[config.mk]
export PLATFORM = ihp-sg13g2
export DESIGN_NAME = button_debouncer
export DESIGN_NICKNAME = d
export VERILOG_FILES = /design/src/rtl/button_debouncer_pkg.sv /design/src/rtl/debounce_channel.sv /design/src/rtl/button_debouncer.sv
export SDC_FILE = /design/constraint.sdc
export NUM_CORES = 1
export LEC_CHECK = 0
export BUFFER_PORTS_ARGS = -buffer_cell sg13g2_buf_2
export CORE_MARGIN = 20
export CORE_UTILIZATION = 40
export CTS_CLUSTER_SIZE = 8
export DETAILED_ROUTE_END_ITERATION = 8
export SKIP_LAST_GASP = 1
export SYNTH_ARGS = -nofsm -noshare
export SYNTH_HDL_FRONTEND = slang
export SYNTH_SLANG_ARGS = --single-unit
[constraint.sdc]
create_clock -name clk -period 1.7 [get_ports clk]
set_input_delay 0.34 -clock clk [delete_from_list [all_inputs] [get_ports clk]]
set_output_delay 0.34 -clock clk [all_outputs]
set_load 0.02 [all_outputs]
[src/rtl/button_debouncer_pkg.sv]
// Shared definitions for the push-button front end: hold FSM encodings and
// elaboration-time sizing helpers.
package button_debouncer_pkg;

  localparam logic [1:0] ST_IDLE    = 2'd0;
  localparam logic [1:0] ST_PRESSED = 2'd1;
  localparam logic [1:0] ST_LONG    = 2'd2;

  // Bits needed to hold values 0..v-1; never less than one bit.
  function automatic int clog2(input int v);
    int r;
    r = 0;
    for (int i = 0; i < 31; i++) begin
      if ((1 << i) < v) r = i + 1;
    end
    return (r < 1) ? 1 : r;
  endfunction

  function automatic int max2(input int a, input int b);
    return (a > b) ? a : b;
  endfunction

endpackage

[src/rtl/debounce_channel.sv]
// Single button: 2-flop synchroniser, stable-count debounce, hold/repeat timing.
// Latency pin->level 2+STABLE_CYCLES; no backpressure, strobes are one cycle wide.
module debounce_channel
  import button_debouncer_pkg::*;
#(
  parameter int STABLE_CYCLES = 1000000,
  parameter int HOLD_CYCLES   = 100000000,
  parameter int REPEAT_CYCLES = 20000000
) (
  input  logic clk,
  input  logic rst,
  input  logic din,
  output logic level,
  output logic press_p,
  output logic release_p,
  output logic long_p,
  output logic repeat_p
);

  localparam int SC_W = clog2(STABLE_CYCLES + 1);
  localparam int HC_W = clog2(max2(HOLD_CYCLES, REPEAT_CYCLES) + 1);
  localparam logic [SC_W-1:0] SC_LAST   = SC_W'(STABLE_CYCLES - 1);
  localparam logic [HC_W-1:0] HOLD_LAST = HC_W'(HOLD_CYCLES - 1);
  localparam logic [HC_W-1:0] RPT_LAST  = HC_W'((REPEAT_CYCLES > 0) ? REPEAT_CYCLES - 1 : 0);
  localparam bit              RPT_EN    = (REPEAT_CYCLES > 0);

  logic            s1;
  logic            s2;
  logic [SC_W-1:0] sc;
  logic [HC_W-1:0] hc;
  logic [1:0]      state;
  logic            differ;
  logic            flip;
  logic            rise;
  logic            fall;

  assign differ = (s2 != level);
  assign flip   = differ && (sc == SC_LAST);
  assign rise   = flip && !level;
  assign fall   = flip && level;

  always_ff @(posedge clk) begin
    if (rst) begin
      s1        <= 1'b0;
      s2        <= 1'b0;
      sc        <= '0;
      level     <= 1'b0;
      press_p   <= 1'b0;
      release_p <= 1'b0;
      long_p    <= 1'b0;
      repeat_p  <= 1'b0;
      hc        <= '0;
      state     <= ST_IDLE;
    end else begin
      s1        <= din;
      s2        <= s1;
      press_p   <= rise;
      release_p <= fall;
      long_p    <= 1'b0;
      repeat_p  <= 1'b0;

      // Any sample matching the current level throws away accumulated credit.
      if (!differ) begin
        sc <= '0;
      end else if (flip) begin
        sc    <= '0;
        level <= ~level;
      end else begin
        sc <= sc + 1'b1;
      end

      // A debounced release overrides any long/repeat due on the same edge.
      if (fall) begin
        state <= ST_IDLE;
        hc    <= '0;
      end else begin
        case (state)
          ST_IDLE: begin
            if (rise) begin
              state <= ST_PRESSED;
              hc    <= '0;
            end
          end
          ST_PRESSED: begin
            if (hc == HOLD_LAST) begin
              long_p <= 1'b1;
              hc     <= '0;
              state  <= ST_LONG;
            end else begin
              hc <= hc + 1'b1;
            end
          end
          ST_LONG: begin
            if (RPT_EN) begin
              if (hc == RPT_LAST) begin
                repeat_p <= 1'b1;
                hc       <= '0;
              end else begin
                hc <= hc + 1'b1;
              end
            end
          end
          default: begin
            state <= ST_IDLE;
            hc    <= '0;
          end
        endcase
      end
    end
  end

endmodule

[src/rtl/button_debouncer.sv]
// N-channel button front end: polarity normalisation then one debouncer per pin.
// Latency pin->press_p 2+STABLE_CYCLES; no backpressure, all channels independent.
module button_debouncer
  import button_debouncer_pkg::*;
#(
  parameter int N_CH          = 5,
  parameter int STABLE_CYCLES = 1000000,
  parameter int HOLD_CYCLES   = 100000000,
  parameter int REPEAT_CYCLES = 20000000,
  parameter int ACTIVE_LOW    = 0
) (
  input  logic            clk,
  input  logic            rst,
  input  logic [N_CH-1:0] btn_raw,
  output logic [N_CH-1:0] btn_level,
  output logic [N_CH-1:0] press_p,
  output logic [N_CH-1:0] release_p,
  output logic [N_CH-1:0] long_p,
  output logic [N_CH-1:0] repeat_p
);

  localparam logic POL = (ACTIVE_LOW != 0);

  logic [N_CH-1:0] btn_pol;

  // Inverted ahead of the synchroniser so its reset value means "not pressed".
  assign btn_pol = btn_raw ^ {N_CH{POL}};

  for (genvar i = 0; i < N_CH; i++) begin : g_ch
    debounce_channel #(
      .STABLE_CYCLES (STABLE_CYCLES),
      .HOLD_CYCLES   (HOLD_CYCLES),
      .REPEAT_CYCLES (REPEAT_CYCLES)
    ) u_ch (
      .clk       (clk),
      .rst       (rst),
      .din       (btn_pol[i]),
      .level     (btn_level[i]),
      .press_p   (press_p[i]),
      .release_p (release_p[i]),
      .long_p    (long_p[i]),
      .repeat_p  (repeat_p[i])
    );
  end

endmodule

[ihp-sg13g2_excerpts/config.mk]
# From ihp-sg13g2/config.mk (excerpt)
# A value set with ?= is a default, which the design's own settings replace.
export DONT_USE_CELLS += \
sg13g2_lgcp_1 \
sg13g2_sighold \
sg13g2_slgcp_1 \
sg13g2_dfrbp_2
export IO_PLACER_V ?= Metal2
export IO_PLACER_H ?= Metal3
export CORE_MARGIN ?= 17.5
export PLACE_DENSITY ?= 0.65
export MIN_ROUTING_LAYER    ?= Metal2
export MAX_ROUTING_LAYER    ?= Metal5
[ihp-sg13g2_excerpts/tech.lef]
# From ihp-sg13g2/lef/sg13g2_tech.lef (excerpt)
LAYER Metal2
  TYPE ROUTING ;
  DIRECTION VERTICAL ;
  PITCH 0.48 ;
  WIDTH 0.20 ;
END Metal2
LAYER Metal3
  TYPE ROUTING ;
  DIRECTION HORIZONTAL ;
  PITCH 0.42 ;
  WIDTH 0.20 ;
END Metal3
LAYER Metal4
  TYPE ROUTING ;
  DIRECTION VERTICAL ;
  PITCH 0.48 ;
  WIDTH 0.20 ;
END Metal4
LAYER Metal5
  TYPE ROUTING ;
  DIRECTION HORIZONTAL ;
  PITCH 0.42 ;
  WIDTH 0.20 ;
END Metal5
# From ihp-sg13g2/lef/sg13g2_stdcell.lef (excerpt)
SITE CoreSite
  CLASS CORE ;
  SIZE 0.48 BY 3.78 ;
END CoreSite
[ihp-sg13g2_excerpts/setRC.tcl]
# From ihp-sg13g2/setRC.tcl (excerpt)
# kohm/um and pF/um, for estimates until the routed wires are extracted.
set_layer_rc -layer Metal2 -resistance 2.53519E-03 -capacitance 1.69121E-04
set_layer_rc -layer Metal3 -resistance 1.54329E-03 -capacitance 1.82832E-04
set_layer_rc -layer Metal4 -resistance 6.31424E-04 -capacitance 1.66454E-04
set_layer_rc -layer Metal5 -resistance 6.84051E-04 -capacitance 8.57431E-05
set_wire_rc -signal -resistance 2.07259E-03 -capacitance 1.73072E-04
set_wire_rc -clock -resistance 2.48603E-03 -capacitance 1.44812E-04
[ihp-sg13g2_excerpts/cells.lib]
/* An excerpt, not the whole library; the values are those that the flow read. Cells: for some kinds
   of gate, the type with the most total area after synthesis (run 1). It also covers part of the
   worst setup path after synthesis (run 1). Some of that path's arcs have their delay table, in
   full. Other cells, attributes and tables are omitted. */
/* ihp-sg13g2/lib/sg13g2_stdcell_typ_1p20V_25C.lib */
library (sg13g2_stdcell_typ_1p20V_25C) {
  delay_model : table_lookup;
  capacitive_load_unit (1,pf);
  leakage_power_unit : "1pW";
  time_unit : "1ns";
  voltage_unit : "1V";
  nom_temperature : 25;
  nom_voltage : 1.2;
  operating_conditions (sg13g2_stdcell_typ_1p20V_25C) {
    process : 1;
    temperature : 25;
    voltage : 1.2;
  }
  lu_table_template (TIMING_DELAY_7x7ds1) {
    variable_1 : input_net_transition;
    variable_2 : total_output_net_capacitance;
  }
  cell (sg13g2_a21oi_1) {
    area : 9.072;
    cell_leakage_power : 114.477;
    pin (Y) {
      direction : "output";
      function : "!((A1*A2)+B1)";
    }
    pin (A1) {
      direction : "input";
      capacitance : 0.00301392;
      rise_capacitance : 0.00298592;
      fall_capacitance : 0.00304192;
    }
    pin (A2) {
      direction : "input";
      capacitance : 0.00304949;
      rise_capacitance : 0.00309582;
      fall_capacitance : 0.00300316;
    }
    pin (B1) {
      direction : "input";
      capacitance : 0.00287829;
      rise_capacitance : 0.0029488;
      fall_capacitance : 0.00280779;
    }
  }
  cell (sg13g2_and2_1) {
    area : 9.072;
    pin (X) {
      direction : "output";
      function : "(A*B)";
      timing () {
        related_pin : "A";
        timing_sense : positive_unate;
        timing_type : combinational;
        cell_rise (TIMING_DELAY_7x7ds1) {
          index_1 ("0.0186, 0.0966, 0.174, 0.3294, 0.6408, 1.263, 2.5074");
          index_2 ("0.001, 0.0234, 0.039, 0.0648, 0.108, 0.18, 0.3");
          values ( \
            "0.0662975, 0.135082, 0.178785, 0.250414, 0.370133, 0.569514, 0.901405", \
            "0.0984872, 0.168245, 0.211872, 0.283658, 0.403311, 0.603293, 0.934841", \
            "0.119611, 0.190195, 0.234048, 0.305842, 0.425474, 0.624939, 0.957404", \
            "0.149466, 0.222967, 0.266575, 0.337999, 0.457728, 0.657588, 0.989787", \
            "0.189275, 0.270038, 0.31354, 0.384691, 0.503639, 0.703789, 1.03538", \
            "0.24278, 0.336912, 0.380839, 0.4522, 0.570777, 0.769751, 1.10164", \
            "0.314294, 0.430414, 0.478318, 0.550556, 0.670703, 0.870141, 1.2022" \
          );
        }
      }
    }
    pin (A) {
      direction : "input";
      capacitance : 0.00254256;
      rise_capacitance : 0.00254437;
      fall_capacitance : 0.00254074;
    }
    pin (B) {
      direction : "input";
      capacitance : 0.00253612;
      rise_capacitance : 0.0025895;
      fall_capacitance : 0.00248274;
    }
  }
  cell (sg13g2_buf_1) {
    area : 7.2576;
    cell_leakage_power : 110.317;
    pin (X) {
      direction : "output";
      function : "A";
    }
    pin (A) {
      direction : "input";
      capacitance : 0.00226339;
      rise_capacitance : 0.00229273;
      fall_capacitance : 0.00223405;
    }
  }
  cell (sg13g2_buf_2) {
    area : 9.072;
    pin (X) {
      direction : "output";
      function : "A";
      timing () {
        related_pin : "A";
        timing_sense : positive_unate;
        timing_type : combinational;
        cell_rise (TIMING_DELAY_7x7ds1) {
          index_1 ("0.0186, 0.0966, 0.174, 0.3294, 0.6408, 1.263, 2.5074");
          index_2 ("0.001, 0.0468, 0.078, 0.1296, 0.216, 0.36, 0.6");
          values ( \
            "0.0560683, 0.126202, 0.169967, 0.241918, 0.362315, 0.562233, 0.895548", \
            "0.0935084, 0.164723, 0.20844, 0.280341, 0.400506, 0.601202, 0.934418", \
            "0.117733, 0.190429, 0.234213, 0.306203, 0.42641, 0.626761, 0.960431", \
            "0.152792, 0.229717, 0.272788, 0.344359, 0.46425, 0.664215, 0.997503", \
            "0.200937, 0.287749, 0.330368, 0.401223, 0.520785, 0.719891, 1.05289", \
            "0.26609, 0.368462, 0.411913, 0.48229, 0.601108, 0.800279, 1.13212", \
            "0.354724, 0.48041, 0.528316, 0.600564, 0.719995, 0.917843, 1.24889" \
          );
        }
      }
    }
    pin (A) {
      direction : "input";
      capacitance : 0.00261926;
      rise_capacitance : 0.002663;
      fall_capacitance : 0.00257552;
    }
  }
  cell (sg13g2_dfrbpq_1) {
    area : 48.9888;
    cell_leakage_power : 510.516;
    pin (Q) {
      direction : "output";
      function : "IQ";
    }
    pin (CLK) {
      direction : "input";
      capacitance : 0.00276968;
      rise_capacitance : 0.00296935;
      fall_capacitance : 0.00253673;
    }
    pin (D) {
      direction : "input";
      capacitance : 0.00141962;
      rise_capacitance : 0.00140953;
      fall_capacitance : 0.00142972;
    }
    pin (RESET_B) {
      direction : "input";
      capacitance : 0.00508666;
      rise_capacitance : 0.00509659;
      fall_capacitance : 0.00507838;
    }
    ff (IQ,IQN) {
      clear : "RESET_B'";
      clocked_on : "CLK";
      next_state : "D";
    }
  }
  cell (sg13g2_nor2_1) {
    area : 7.2576;
    cell_leakage_power : 82.9235;
    pin (Y) {
      direction : "output";
      function : "!(A+B)";
    }
    pin (A) {
      direction : "input";
      capacitance : 0.00304068;
      rise_capacitance : 0.00301218;
      fall_capacitance : 0.00306918;
    }
    pin (B) {
      direction : "input";
      capacitance : 0.00291906;
      rise_capacitance : 0.00299277;
      fall_capacitance : 0.00284534;
    }
  }
  cell (sg13g2_o21ai_1) {
    area : 9.072;
    pin (Y) {
      direction : "output";
      function : "!((A1+A2)*B1)";
      timing () {
        related_pin : "A2";
        timing_sense : negative_unate;
        timing_type : combinational;
        cell_fall (TIMING_DELAY_7x7ds1) {
          index_1 ("0.0186, 0.0966, 0.174, 0.3294, 0.6408, 1.263, 2.5074");
          index_2 ("0.001, 0.0234, 0.039, 0.0648, 0.108, 0.18, 0.3");
          values ( \
            "0.0393224, 0.133673, 0.19786, 0.304057, 0.481726, 0.777599, 1.27088", \
            "0.0625656, 0.168741, 0.233757, 0.340186, 0.518086, 0.81456, 1.30742", \
            "0.0752713, 0.197652, 0.26575, 0.373535, 0.551716, 0.848064, 1.34173", \
            "0.0903018, 0.244209, 0.320506, 0.435625, 0.617644, 0.914489, 1.40805", \
            "0.105905, 0.314431, 0.408094, 0.540585, 0.739224, 1.04678, 1.54334", \
            "0.119384, 0.412472, 0.536391, 0.703169, 0.938571, 1.28172, 1.80436", \
            "0.127418, 0.532428, 0.707497, 0.935265, 1.23622, 1.65535, 2.25106" \
          );
        }
      }
    }
    pin (A1) {
      direction : "input";
      capacitance : 0.00337155;
      rise_capacitance : 0.00346418;
      fall_capacitance : 0.00327892;
    }
    pin (A2) {
      direction : "input";
      capacitance : 0.0033406;
      rise_capacitance : 0.00352754;
      fall_capacitance : 0.00315366;
    }
    pin (B1) {
      direction : "input";
      capacitance : 0.00320963;
      rise_capacitance : 0.00329962;
      fall_capacitance : 0.00311964;
    }
  }
  cell (sg13g2_xnor2_1) {
    area : 14.5152;
    cell_leakage_power : 194.767;
    pin (Y) {
      direction : "output";
      function : "!(A^B)";
    }
    pin (A) {
      direction : "input";
      capacitance : 0.00562179;
      rise_capacitance : 0.00565498;
      fall_capacitance : 0.0055886;
    }
    pin (B) {
      direction : "input";
      capacitance : 0.00508831;
      rise_capacitance : 0.00510961;
      fall_capacitance : 0.00506701;
    }
  }
}
# The excerpt's cells in the synthesized netlist (run 1)
# cell_type count total_area_um2
set synth_cells_by_type {}
lappend synth_cells_by_type {dfrbpq_1 280 13716.9}
lappend synth_cells_by_type {nor2_1 256 1857.9}
lappend synth_cells_by_type {xnor2_1 88 1277.3}
lappend synth_cells_by_type {buf_1 117 849.1}
lappend synth_cells_by_type {a21oi_1 89 807.4}
lappend synth_cells_by_type {o21ai_1 77 698.5}
lappend synth_cells_by_type {and2_1 38 344.7}
lappend synth_cells_by_type {buf_2 37 335.7}
lappend synth_cells_by_type {{types not in the excerpt (25)} 714 7578.1}
lappend synth_cells_by_type {total 1696 27465.7}

# Worst setup path after synthesis (run 1), arc by arc
# Ideal clock, no wire load.
dict set report synth_path_start {
  path_type {register to register}
  launch_clock_arrival_ns 0.0000
}
# cell_type pins edges in_slew_ns fanout output_load_pF cell_delay_ns out_arrival_ns
set synth_arcs {}
lappend synth_arcs {dfrbpq_1 CLK->Q rise->rise 0.0000 4 0.0138 0.1847 0.1847}
lappend synth_arcs {and4_1 B->X rise->rise 0.0665 1 0.0023 0.1505 0.3352}
lappend synth_arcs {buf_1 A->X rise->rise 0.0367 5 0.0168 0.1039 0.4390}
lappend synth_arcs {and2_1 A->X rise->rise 0.0778 1 0.0027 0.0959 0.5350}
lappend synth_arcs {buf_2 A->X rise->rise 0.0271 5 0.0170 0.0846 0.6196}
lappend synth_arcs {and4_1 B->X rise->rise 0.0462 1 0.0027 0.1442 0.7638}
lappend synth_arcs {buf_2 A->X rise->rise 0.0387 7 0.0242 0.1013 0.8651}
lappend synth_arcs {o21ai_1 A2->Y rise->fall 0.0605 1 0.0036 0.0633 0.9283}
lappend synth_arcs {buf_4 A->X fall->fall 0.0693 6 0.0153 0.0967 1.0251}
lappend synth_arcs {buf_4 A->X fall->fall 0.0284 10 0.0319 0.0886 1.1137}
lappend synth_arcs {or3_1 C->X fall->fall 0.0391 1 0.0030 0.1269 1.2406}
lappend synth_arcs {a21oi_1 A2->Y fall->rise 0.0345 1 0.0014 0.0631 1.3037}
dict set report synth_capture {
  arrival_time_ns 1.3037
  required_time_ns 1.5756
  slack_ns 0.2720
}

==> results of run 1 <==
## power breakdown
group          switching, W  total, W  internal, W
combinational      0.000145  0.000177    0.0000319
clock               0.00194   0.00573      0.00379
sequential       0.00000501   0.00894      0.00894
## cell type report
class / instances / area (µm²) / share of cell area
clock buffer: 49 / 2030 / 0.0652
inverter: 52 / 283 / 0.00911
multi-input combinational: 1202 / 12200 / 0.392
sequential: 280 / 13700 / 0.442
tie: 280 / 2030 / 0.0654
timing repair buffer: 105 / 827 / 0.0266
## sequential cells by signal (all words and copies together) (netlist names)
signal and count:
g_ch.u_ch.level 5, g_ch.u_ch.release_p 5, g_ch.u_ch.press_p 5, g_ch.u_ch.state 10
g_ch.u_ch.sc 100, g_ch.u_ch.s2 5, g_ch.u_ch.s1 5, g_ch.u_ch.hc 135
g_ch.u_ch.long_p 5, g_ch.u_ch.repeat_p 5
## metal layers
metal	share of wire	up-vias	GRT usage
Metal5	0.0014	-	0
Metal4	0.017	4	0.000658
Metal3	0.44	132	0.0967
Metal2	0.55	4907	0.146
Metal1	-	6185	-
## worst max path at each step
stage	start	to
finish	g_ch[0].u_ch.sc[0]	g_ch[0].u_ch.hc[16]
detailed placement	g_ch[1].u_ch.sc[0]	g_ch[1].u_ch.hc[16]
global placement	g_ch[2].u_ch.sc[0]	g_ch[2].u_ch.hc[11]
floorplan	g_ch[0].u_ch.sc[1]	g_ch[0].u_ch.hc[22]
global route	g_ch[2].u_ch.sc[0]	g_ch[2].u_ch.hc[11]
CTS	g_ch[0].u_ch.sc[0]	g_ch[0].u_ch.hc[16]
## cells in the mapped netlist (all sizes together) (9+ instances only)
cell	n	area, µm²
nor3	46	417
buf	161	1300
or3	35	445
or2	23	209
nor4	40	533
nand4	70	762
nor2b	40	363
nand2b	23	209
nand2	98	711
o21ai	77	699
inv	52	283
a21o	18	229
nand3b	9	114
nor2	257	1870
a21oi	91	836
and3	21	267
a22oi	17	184
dfrbpq	280	13700
nand3	73	662
and2	38	345
and4	33	479
or4	11	160
xnor2	88	1280
xor2	85	1230
## per-stage QoR
stage / TNS (ns) / worst slack (ns) / cells
floorplan: 0 / 0.272 / 1975
global placement: 0 / 0.166 / 1917
detailed placement: 0 / 0.0971 / 1917
CTS: 0 / 0.0849 / 1966
global route: -0.00492 / -0.00492 / 1968
finish: 0 / 0.127 / 1968
## what timing repair did
item	in CTS	in global routing
endpoints found under the hold margin	0	0
setup buffers	0	2
resized for setup	0	4
hold buffers	0	0
setup endpoints to repair	0	26
## logic make-up (layout without fill, tap and decap cells)
family                    count (synthesis)  after routing  synth area share
muxes                                     8              8           0.00528
xor gates and xnor gates                173            173            0.0914
and+or+nand+nor                         817            817             0.275
other                                     1            280          0.000264
DFF                                     280            280             0.499
AOI/OAI and AO/OA                       204            204            0.0715
buffers and inverters                   213            206            0.0575
## critical path, cell delays in order, from the launching register on
cell	delay, ns
dfrbpq_1	0.22
and4_1	0.23
and2_1	0.17
and4_2	0.26
o21ai_1	0.16
buf_1	0.17
or3_1	0.15
a21oi_1	0.08
==> metrics.md, run 1 <==
| Metric | Value |
|---|---|
| Diode count | 0 |
| Seq/Total Area, Yosys | 0.499 |
| Mapped cell area | 27500 µm² |
| Die Area | 91200 µm² |
| Crit path required time | 1.87 ns |
| Share of cells above drive strength 1 | 0.0513 |
| Fin crit share | 0.925 |
| Synth Area per Inst | 16.2 µm² |
| HPWL after DPL | 31000 µm |
| Clk sinks | 280 |
| I/O pin total | 32 |
| Fin Hold WS | 0.178 ns |
| Status | finished clean |
| Top_reg_cell synth | dfrbpq_1 |
| Initial Util | 0.408 |
| Max H-tree Level | 3 |
| Post-route ant nets | 0 |
| Number of max-cap violations | 0 |
| Clock skew | 0.0117 ns |
| Die width | 302 µm |
| Die height | 302 µm |
| I/O Buffers | 31 |
| Core area | 67200 µm² |
| Flops & latches, synth | 280 |
| Core Util, Final | 0.462 |
| CTS tree | built |
| Post-layout nets | 1972 |
| Initial DRC Count | 356 |
| Largest net degree at the start of global routing | 9 |
| Crit end category | flop |
| DRC | 0 |
| Clk Latency, worst-skew pair | 0.31 ns |
| Most frequent cells in the layout | 280 x dfrbpq_1, 280 x tiehi, 255 x nor2_1 |
| Max VDD drop | 0.0133 V |
| Reg2Reg Depth | 7 |
| Metal4 wire length | 713 µm |
| CTS buffer count | 44 |
| Worst EP arrival | 1.75 ns |
| Worst-path fanout max | 7 |
| Row count | 68 |
| DR pass1 iterations | 5 |
| Count of cell types in the netlist | 33 |
| Total Power | 0.0149 W |
| Reg2Reg Setup Slack | 0.13 ns |
| Filler cells | 3921 |
| # setup viols final | 0 |
| Hold path cells | 2 |
| N_taps | 0 |
| Crit start category | flop |
| First-pass GRT wire length | 68200 µm |
| Syn Inst Count | 1696 |
| Design Area, Final | 31100 µm² |
| Vias in the first global route | 11500 |
| RePlAce Congestion | 0.470 |
| Max-fanout violation count | 0 |
| LEAKAGE | 2400 nW |
| Vias | 11200 |
| Reg clk slew, reported paths | 0.03 ns |
| Hold Path Sink | g_ch[2].u_ch.s1 |
| Yosys warns | 1 |
| Final wirelength | 41200 µm |
| Worst-margin pin slew | 0.398 ns |
| Fin. Hold Viols | 0 |
| Wire length on Metal2 | 22500 µm |
| RSZ-0062 raised after global routing | yes |
| Slew Limit Fails | 0 |
| HP Class | primary input to flop |
| Area grow syn2layout | 13.1% |
| Metal3 wire length | 17900 µm |
| R2r endpoint | g_ch[0].u_ch.hc[16] |
| Clk buf depth | 3 |
| Overflow left after global routing | 0 |
| HP Start | btn_raw[2] |
| Max_slew headroom | 0.841 |
| GR Util All Layers | 0.0596 |
| Initial antenna violation count | 0 |
| Drt via density | 5.71 |
| Dpl cell area | 29000 µm² |
| Routed wire per std cell | 20.9 µm |
| P per Cell Area | 478 nW/µm² |
| Tmin final | 1.57 ns |
| Root Driver | buf_8 |
| CP Class | flop to flop |
| Max Freq | 636 MHz |
| Worst r2r src | g_ch[0].u_ch.sc[0] |
(Power assumes the default switching activity.)
==> inputs of run 2 (changes only) <==
--- a/config.mk
+++ b/config.mk
@@ -10,6 +10,7 @@
 export CORE_UTILIZATION = 40
 export CTS_CLUSTER_SIZE = 8
 export DETAILED_ROUTE_END_ITERATION = 8
+export RECOVER_POWER = 100
 export SKIP_LAST_GASP = 1
 export SYNTH_ARGS = -nofsm -noshare
 export SYNTH_HDL_FRONTEND = slang
==> run 2 against run 1 <==
Effect of this change: maximum frequency is 0.59% higher; setup slack better by 0.0092 ns; routed wire length hardly changed; sequential power hardly changed; via count hardly changed; critical endpoint unchanged; highest routed layer is now Metal4.
==> metrics.md, run 2 (same netlist as run 1, synthesis figures left out) <==
| Metric | Value |
|---|---|
| Die width | 302 µm (unchanged) |
| Design Area, Final | 31000 µm² (-0.21%) |
| Metal4 wire length | 606 µm (-15%) |
| First-pass GRT wire length | 68200 µm (unchanged) |
| Overflow left after global routing | 0 (unchanged) |
| Max-fanout violation count | 0 (unchanged) |
| Cell family with most CP delay | simple AND/OR/NAND/NOR gates |
| Post-layout nets | 1972 (unchanged) |
| Largest registers | g_ch.u_ch.hc: 135 flops, g_ch.u_ch.sc: 100 flops, g_ch.u_ch.state: 10 flops |
| Crit path from | g_ch[0].u_ch.sc[0] |
| LEAKAGE | 2400 nW (about the same) |
| Core Util, Final | 0.461 (-0.000972) |
| GR Util All Layers | 0.0596 (unchanged) |
| Max Freq | 639 MHz (+0.59%) |
| Worst-path fanout max | 7 (unchanged) |
| Post-route ant nets | 0 (unchanged) |
| Clk sinks | 280 (unchanged) |
| # setup viols final | 0 (unchanged) |
| Max incr delay on CP | 0.26 ns (about the same) |
| Die Area | 91200 µm² (unchanged) |
| Worst-margin pin slew | 0.398 ns (+0.0000703 ns) |
| HPWL after DPL | 31000 µm (unchanged) |
| Filler cells | 3936 (+0.38%) |
| Max H-tree Level | 3 (unchanged) |
| DR pass1 iterations | 4 (-1) |
| Slew Limit Fails | 0 (unchanged) |
| CP Buf/Inv Count | 1 (unchanged) |
| Initial DRC Count | 370 (+3.9%) |
| Final wirelength | 41200 µm (about the same) |
| HP Start | btn_raw[2] |
| Largest net degree at the start of global routing | 9 (unchanged) |
| P per Cell Area | 479 nW/µm² (+0.20%) |
| Vias in the first global route | 11500 (unchanged) |
| CP Class | flop to flop |
| Fin crit share | 0.920 (-0.00544) |
| Routed wire per std cell | 20.9 µm (about the same) |
| CP Cell Sequence | and4_1 > and2_1 > and4_2 > o21ai_1 > buf_1 > or3_1 > a21oi_1 |
| Initial antenna violation count | 0 (unchanged) |
| RSZ-0062 raised after global routing | yes |
| Drt via density | 5.70 (about the same) |
| CTS buffer count | 44 (unchanged) |
| Most frequent cells in the layout | 280 x dfrbpq_1, 280 x tiehi, 255 x nor2_1 |
| Root Driver | buf_8 |
| Vias | 11200 (-0.0089%) |
| Wire length on Metal2 | 22500 µm (+0.37%) |
| CTS tree | built |
| Clock skew | 0.0117 ns (-0.0000703 ns) |
| Crit end category | flop |
| I/O Buffers | 31 (unchanged) |
| Fin. Hold Viols | 0 (unchanged) |
| Area grow syn2layout | 12.8% |
| Clk Latency, worst-skew pair | 0.31 ns (about the same) |
| Slowest-stage cell, CP | and4_2 |
| Number of max-cap violations | 0 (unchanged) |
| Crit path required time | 1.87 ns (about the same) |
| Clk buf depth | 3 (unchanged) |
| Tmin final | 1.56 ns (-0.00925 ns) |
| Reg clk slew, reported paths | 0.03 ns (about the same) |
| I/O pin total | 32 (unchanged) |
| Max VDD drop | 0.0133 V (about the same) |
| Largest register by flop count | g_ch.u_ch.hc |
| Crit start category | flop |
| Max reg flops | 135 (unchanged) |
| Metal3 wire length | 18000 µm (+0.33%) |
| Share of cells above drive strength 1 | 0.0356 (-0.0158) |
| Row count | 68 (unchanged) |
| Die height | 302 µm (unchanged) |
| Worst EP arrival | 1.74 ns (about the same) |
| Dpl cell area | 29000 µm² (unchanged) |
| HP Class | primary input to flop |
| Core area | 67200 µm² (unchanged) |
| Max_slew headroom | 0.841 (about the same) |
| RePlAce Congestion | 0.470 (unchanged) |
| Worst r2r src | g_ch[0].u_ch.sc[0] |
| DRC | 0 (unchanged) |
| Status | finished clean |
| Initial Util | 0.408 (unchanged) |
| Diode count | 0 (unchanged) |
| N_taps | 0 (unchanged) |
-- run 2: changes by cell type in the layout (fill, tap and decap cells not counted) --
cell,change
nor4_2,-1
buf_1,+30
nor4_1,+1
buf_2,-30
-- run 2: metal layers --
metal | up-vias | part of all wire | GRT usage
Metal5 | - | 0 | 0
Metal4 | 0 | 0.015 | 0.000658
Metal3 | 113 | 0.44 | 0.0967
Metal2 | 4926 | 0.55 | 0.146
Metal1 | 6188 | - | -
-- run 2: stage by stage --
stage | hold slack, ns | cells | worst slack, ns | power, W | TNS, ns
after floorplan | 0.246 | 1975 | 0.272 | 0.00915 | 0
after global placement | 0.249 | 1917 | 0.166 | 0.00919 | 0
after detailed placement | 0.249 | 1917 | 0.0971 | 0.00919 | 0
after CTS | 0.137 | 1966 | 0.0849 | 0.0150 | 0
after global routing | 0.129 | 1968 | -0.00492 | 0.0152 | -0.00509
final | 0.178 | 1968 | 0.136 | 0.0149 | 0
-- run 2: final timing paths --
kind | to | slack (ns) | depth (start not counted)
max | g_ch[0].u_ch.hc[16] | 0.14 | 7
min | g_ch[2].u_ch.s1 | 0.18 | 2
min reg2reg | g_ch[1].u_ch.s2 | 0.26 | 1
max reg2reg | g_ch[0].u_ch.hc[16] | 0.14 | 7
-- run 2: repair_timing --
item | 4_1_cts | 5_1_grt
endpoints found under the hold margin | 0 | 0
setup buffers | 0 | 2
hold buffers | 0 | 0
gates resized for setup | 0 | 4
endpoints found under the setup margin | 0 | 26
-- run 2: layout make-up --
type	instances	area [µm²]	area share
repair buffers	105	773	0.0249
multi-input cells	1202	12200	0.392
inverters	52	283	0.00913
flip-flops and latches	280	13700	0.443
clock buffers	49	2030	0.0654
tie cells	280	2030	0.0656
-- run 2: report_power, final --
| group | total [W] | switching, W | internal (W) |
|---|---|---|---|
| Clock | 0.00573 | 0.00194 | 0.00379 |
| Combinational | 0.000176 | 0.000145 | 0.0000309 |
| Sequential | 0.00894 | 0.00000500 | 0.00894 |
| Total | 0.0149 | 0.00209 | 0.0128 |
-- run 2: worst register-to-register path: stages (launching register included) --
cell      delay [ns]
dfrbpq_1        0.22
and4_1          0.23
and2_1          0.17
and4_2          0.26
o21ai_1         0.15
buf_1           0.17
or3_1           0.15
a21oi_1         0.08
==> inputs of run 3 (changes only) <==
--- a/config.mk
+++ b/config.mk
@@ -5,6 +5,7 @@
 export SDC_FILE = /design/constraint.sdc
 export NUM_CORES = 1
 export LEC_CHECK = 0
+export ABC_AREA = 1
 export BUFFER_PORTS_ARGS = -buffer_cell sg13g2_buf_2
 export CORE_MARGIN = 20
 export CORE_UTILIZATION = 40
==> run 3 against run 2 <==
Effect of this change: via count is 0.23% higher; cell area shrank 0.40%; total power hardly changed; synthesized area is 9.1% lower; critical path type unchanged; critical endpoint is now g_ch[4].u_ch.sc[19]; largest cell class unchanged.
==> metrics.md, run 3 <==
| Metric | Value |
|---|---|
| Number of max-cap violations | 0 (unchanged) |
| GR Util All Layers | 0.0587 (-0.000848) |
| # setup viols final | 0 (unchanged) |
| Slew Limit Fails | 0 (unchanged) |
| Flops & latches, synth | 280 (unchanged) |
| Diode count | 0 (unchanged) |
| Max H-tree Level | 3 (unchanged) |
| Area grow syn2layout | 23.6% |
| Slowest-stage cell, CP | dfrbpq_2 |
| Crit path required time | 1.88 ns (about the same) |
| Post-synthesis compound-gate area fraction | 0.0445 (-0.0270) |
| LEAKAGE | 2030 nW (-15%) |
| N_taps | 0 (unchanged) |
| Count of cell types in the netlist | 32 (-3.0%) |
| CP Cell Sequence | nand2_2 > nor2b_2 > nand2_2 > nor2b_2 > nand3_1 > nor2b_2 > nand2_2 > nor2b_2 > nand3_1 > nor3_2 > nand3_1 > buf_4 > nor2_2 > nand2b_1 > a21oi_1 |
| Reg2Reg Depth | 15 (+8) |
| XOR/XNOR Fraction of Synth Area | 0.00698 (-0.0845) |
| Routed wire per std cell | 18.1 µm (-14%) |
| HP Class | primary input to flop |
| Final wirelength | 39100 µm (-5.1%) |
| Core Util, Final | 0.503 (+0.0424) |
| Max VDD drop | 0.0130 V (-2.0%) |
| Most common cell after layout, fill and taps aside | nor2_1 |
| Simple-Gate Fraction of Synth Area | 0.327 (+0.0526) |
| Overflow left after global routing | 0 (unchanged) |
| Metal4 Use GR | 0 (-0.000658) |
| Dominant cells by area after synthesis | dfrbpq_1 55%, nor2_1 8.8%, nor3_1 8.0% |
| Largest net degree at the start of global routing | 9 (unchanged) |
| Hold path cells | 2 (unchanged) |
| Initial Util | 0.407 (-0.00137) |
| Initial DRC Count | 503 (+36%) |
| Die width | 290 µm (-4.0%) |
| Yosys top cell by area | dfrbpq_1 |
| Global-route layer with the greatest usage | Metal2 |
| Share of cells above drive strength 1 | 0.126 (+0.0904) |
| Most frequent cells in the layout | 284 x nor2_1, 280 x tiehi, 265 x dfrbpq_1 |
| CP Buf/Inv Count | 1 (unchanged) |
| Die Area | 84000 µm² (-7.9%) |
| Worst-margin pin slew | 0.268 ns (-0.129 ns) |
| Clk buf depth | 3 (unchanged) |
| Largest register by flop count | g_ch.u_ch.hc |
| Worst r2r src | g_ch[4].u_ch.sc[0] |
| Max incr delay on CP | 0.19 ns (-0.07 ns) |
| Total Power | 0.0148 W (about the same) |
| Clk sinks | 280 (unchanged) |
| Fin. Hold Viols | 0 (unchanged) |
| Yosys warns | 1 (unchanged) |
| Max Freq | 590 MHz (-7.7%) |
| RSZ-0062 raised after global routing | yes |
| Synth cell count leaders | 304 x nor2_1, 280 x dfrbpq_1, 249 x inv_1 |
| Synth Area per Inst | 14.9 µm² (-7.8%) |
| Post-synthesis mux area share | 0 (-0.00528) |
| Worst-path fanout max | 4 (-3) |
| Vias | 11300 (+0.23%) |
| Clock skew | 0.00879 ns (-0.00287 ns) |
| Most frequent cell on the critical path | nor2b_2 |
| First-pass GRT wire length | 62600 µm (-8.3%) |
| Largest registers | g_ch.u_ch.hc: 135 flops, g_ch.u_ch.sc: 100 flops, g_ch.u_ch.state: 10 flops |
| Cell family with most CP delay | simple AND/OR/NAND/NOR gates |
| Syn Inst Count | 1672 (-1.4%) |
| Die height | 290 µm (-4.0%) |
| Design Area, Final | 30900 µm² (-0.40%) |
| CTS tree | built |
| Max_slew headroom | 0.893 (+0.0516) |
| Reg2Reg Setup Slack | 0.005 ns (-0.13 ns) |
| DRC | 0 (unchanged) |
| Routing usage on Metal2 | 0.149 (+0.00320) |
| R2r endpoint | g_ch[4].u_ch.sc[19] |
| Largest family of logic cells by synthesized area | simple AND/OR/NAND/NOR gates |
| Crit start category | flop |
| GR Layer Usage Metal3 | 0.0919 (-0.00480) |
| Tmin final | 1.69 ns (+0.131 ns) |
| Post-route ant nets | 0 (unchanged) |
| Clk Latency, worst-skew pair | 0.31 ns (about the same) |
| Post-layout nets | 2164 (+9.7%) |
| Fin Hold WS | 0.182 ns (+0.00396 ns) |
| Top-area cell type share of the netlist area | 0.549 (+0.0500) |
| HP Start | btn_raw[1] |
| Hold Path Sink | g_ch[1].u_ch.s1 |
| HPWL after DPL | 28700 µm (-7.2%) |
| Worst EP arrival | 1.88 ns (+0.14 ns) |
| Status | finished clean |
| RePlAce Congestion | 0.463 (-1.5%) |
| Drt via density | 5.21 (-8.7%) |
| Max reg flops | 135 (unchanged) |
| I/O Buffers | 31 (unchanged) |
| Most common cell in the synthesized netlist | nor2_1 |
| Initial antenna violation count | 0 (unchanged) |
| Top_reg_cell synth | dfrbpq_1 |
| I/O pin total | 32 (unchanged) |
| CTS buffer count | 44 (unchanged) |
| Crit end category | flop |
| Root Driver | buf_8 |
| Max-fanout violation count | 0 (unchanged) |
| DR pass1 iterations | 5 (+1) |
| Seq/Total Area, Yosys | 0.549 (+0.0500) |
| CP Class | flop to flop |
| Vias in the first global route | 11000 (-4.3%) |
| Reg clk slew, reported paths | 0.03 ns (about the same) |
| Hold buffers post-CTS | 0 (unchanged) |
| P per Cell Area | 481 nW/µm² (+0.36%) |
| Row count | 65 (-4.4%) |
| Dpl cell area | 27600 µm² (-4.7%) |
| Core area | 61300 µm² (-8.8%) |
| Crit path from | g_ch[4].u_ch.sc[0] |
| Mapped cell area | 25000 µm² (-9.1%) |
| Fin crit share | 0.997 (+0.0769) |
run 3: changes by cell type after synthesis, sizes merged, moves of 18 or more:
| cell | change |
|---|---|
| o21ai | -54 |
| inv | +198 |
| nor3 | +195 |
| and4 | -33 |
| nor2 | +51 |
| or2 | -21 |
| xor2 | -78 |
| xnor2 | -83 |
| and2 | -26 |
| nand2 | +87 |
| nand4 | -40 |
| or3 | -34 |
| buf | -103 |
| a21oi | -18 |
run 3: cell families after synthesis:
group	count (synthesis)
AO/OA/AOI/OAI	114
other	1
XOR/XNOR	12
buffers and inverters	308
AND/OR/NAND/NOR	957
flip-flops	280
run 3: timing repair:
item / 4_1_cts / 5_1_grt
endpoints found under the setup margin: 23 / 147
hold endpoints to repair: 0 / 0
gates resized for setup: 10 / 135
setup buffers: 3 / 83
pin swaps: 3 / 67
cloned: 0 / 0
run 3: layer usage:
layer   vias up  routed length, µm
Metal3      115              16200
Metal1     6322                  -
Metal5        -                  0
Metal2     4816              22300
Metal4        0                495
run 3: through the flow:
step / setup TNS [ns] / cells / worst slack (ns)
after floorplan: 0 / 1951 / 0.146
after global placement: -0.177 / 2026 / -0.0669
after detailed placement: -0.673 / 2026 / -0.110
after CTS: -0.00858 / 2078 / -0.00858
after global routing: -2.97 / 2160 / -0.138
final: 0 / 2160 / 0.00544
run 3: power breakdown:
| part | total [W] | switching [W] | internal [W] |
|---|---|---|---|
| Sequential | 0.00895 | 0.00000337 | 0.00894 |
| Clock | 0.00572 | 0.00192 | 0.00379 |
| Combinational | 0.000180 | 0.000147 | 0.0000334 |
run 3: worst max-delay path by stage:
| stage | end | cells past startpoint |
|---|---|---|
| after floorplan | g_ch[4].u_ch.hc[26] | 16 |
| after global placement | g_ch[2].u_ch.hc[16] | 14 |
| after detailed placement | g_ch[3].u_ch.hc[16] | 16 |
| after CTS | g_ch[3].u_ch.hc[16] | 16 |
| after global routing | g_ch[4].u_ch.sc[19] | 15 |
| final | g_ch[4].u_ch.sc[19] | 15 |
run 3: final cells by class:
type	instances	area, µm²
clock buffer	49	2030
inverter	250	1380
fill	3557	30500
sequential	280	13700
tie	280	2030
multi-input combinational	1083	9930
timing repair buffer	218	1750
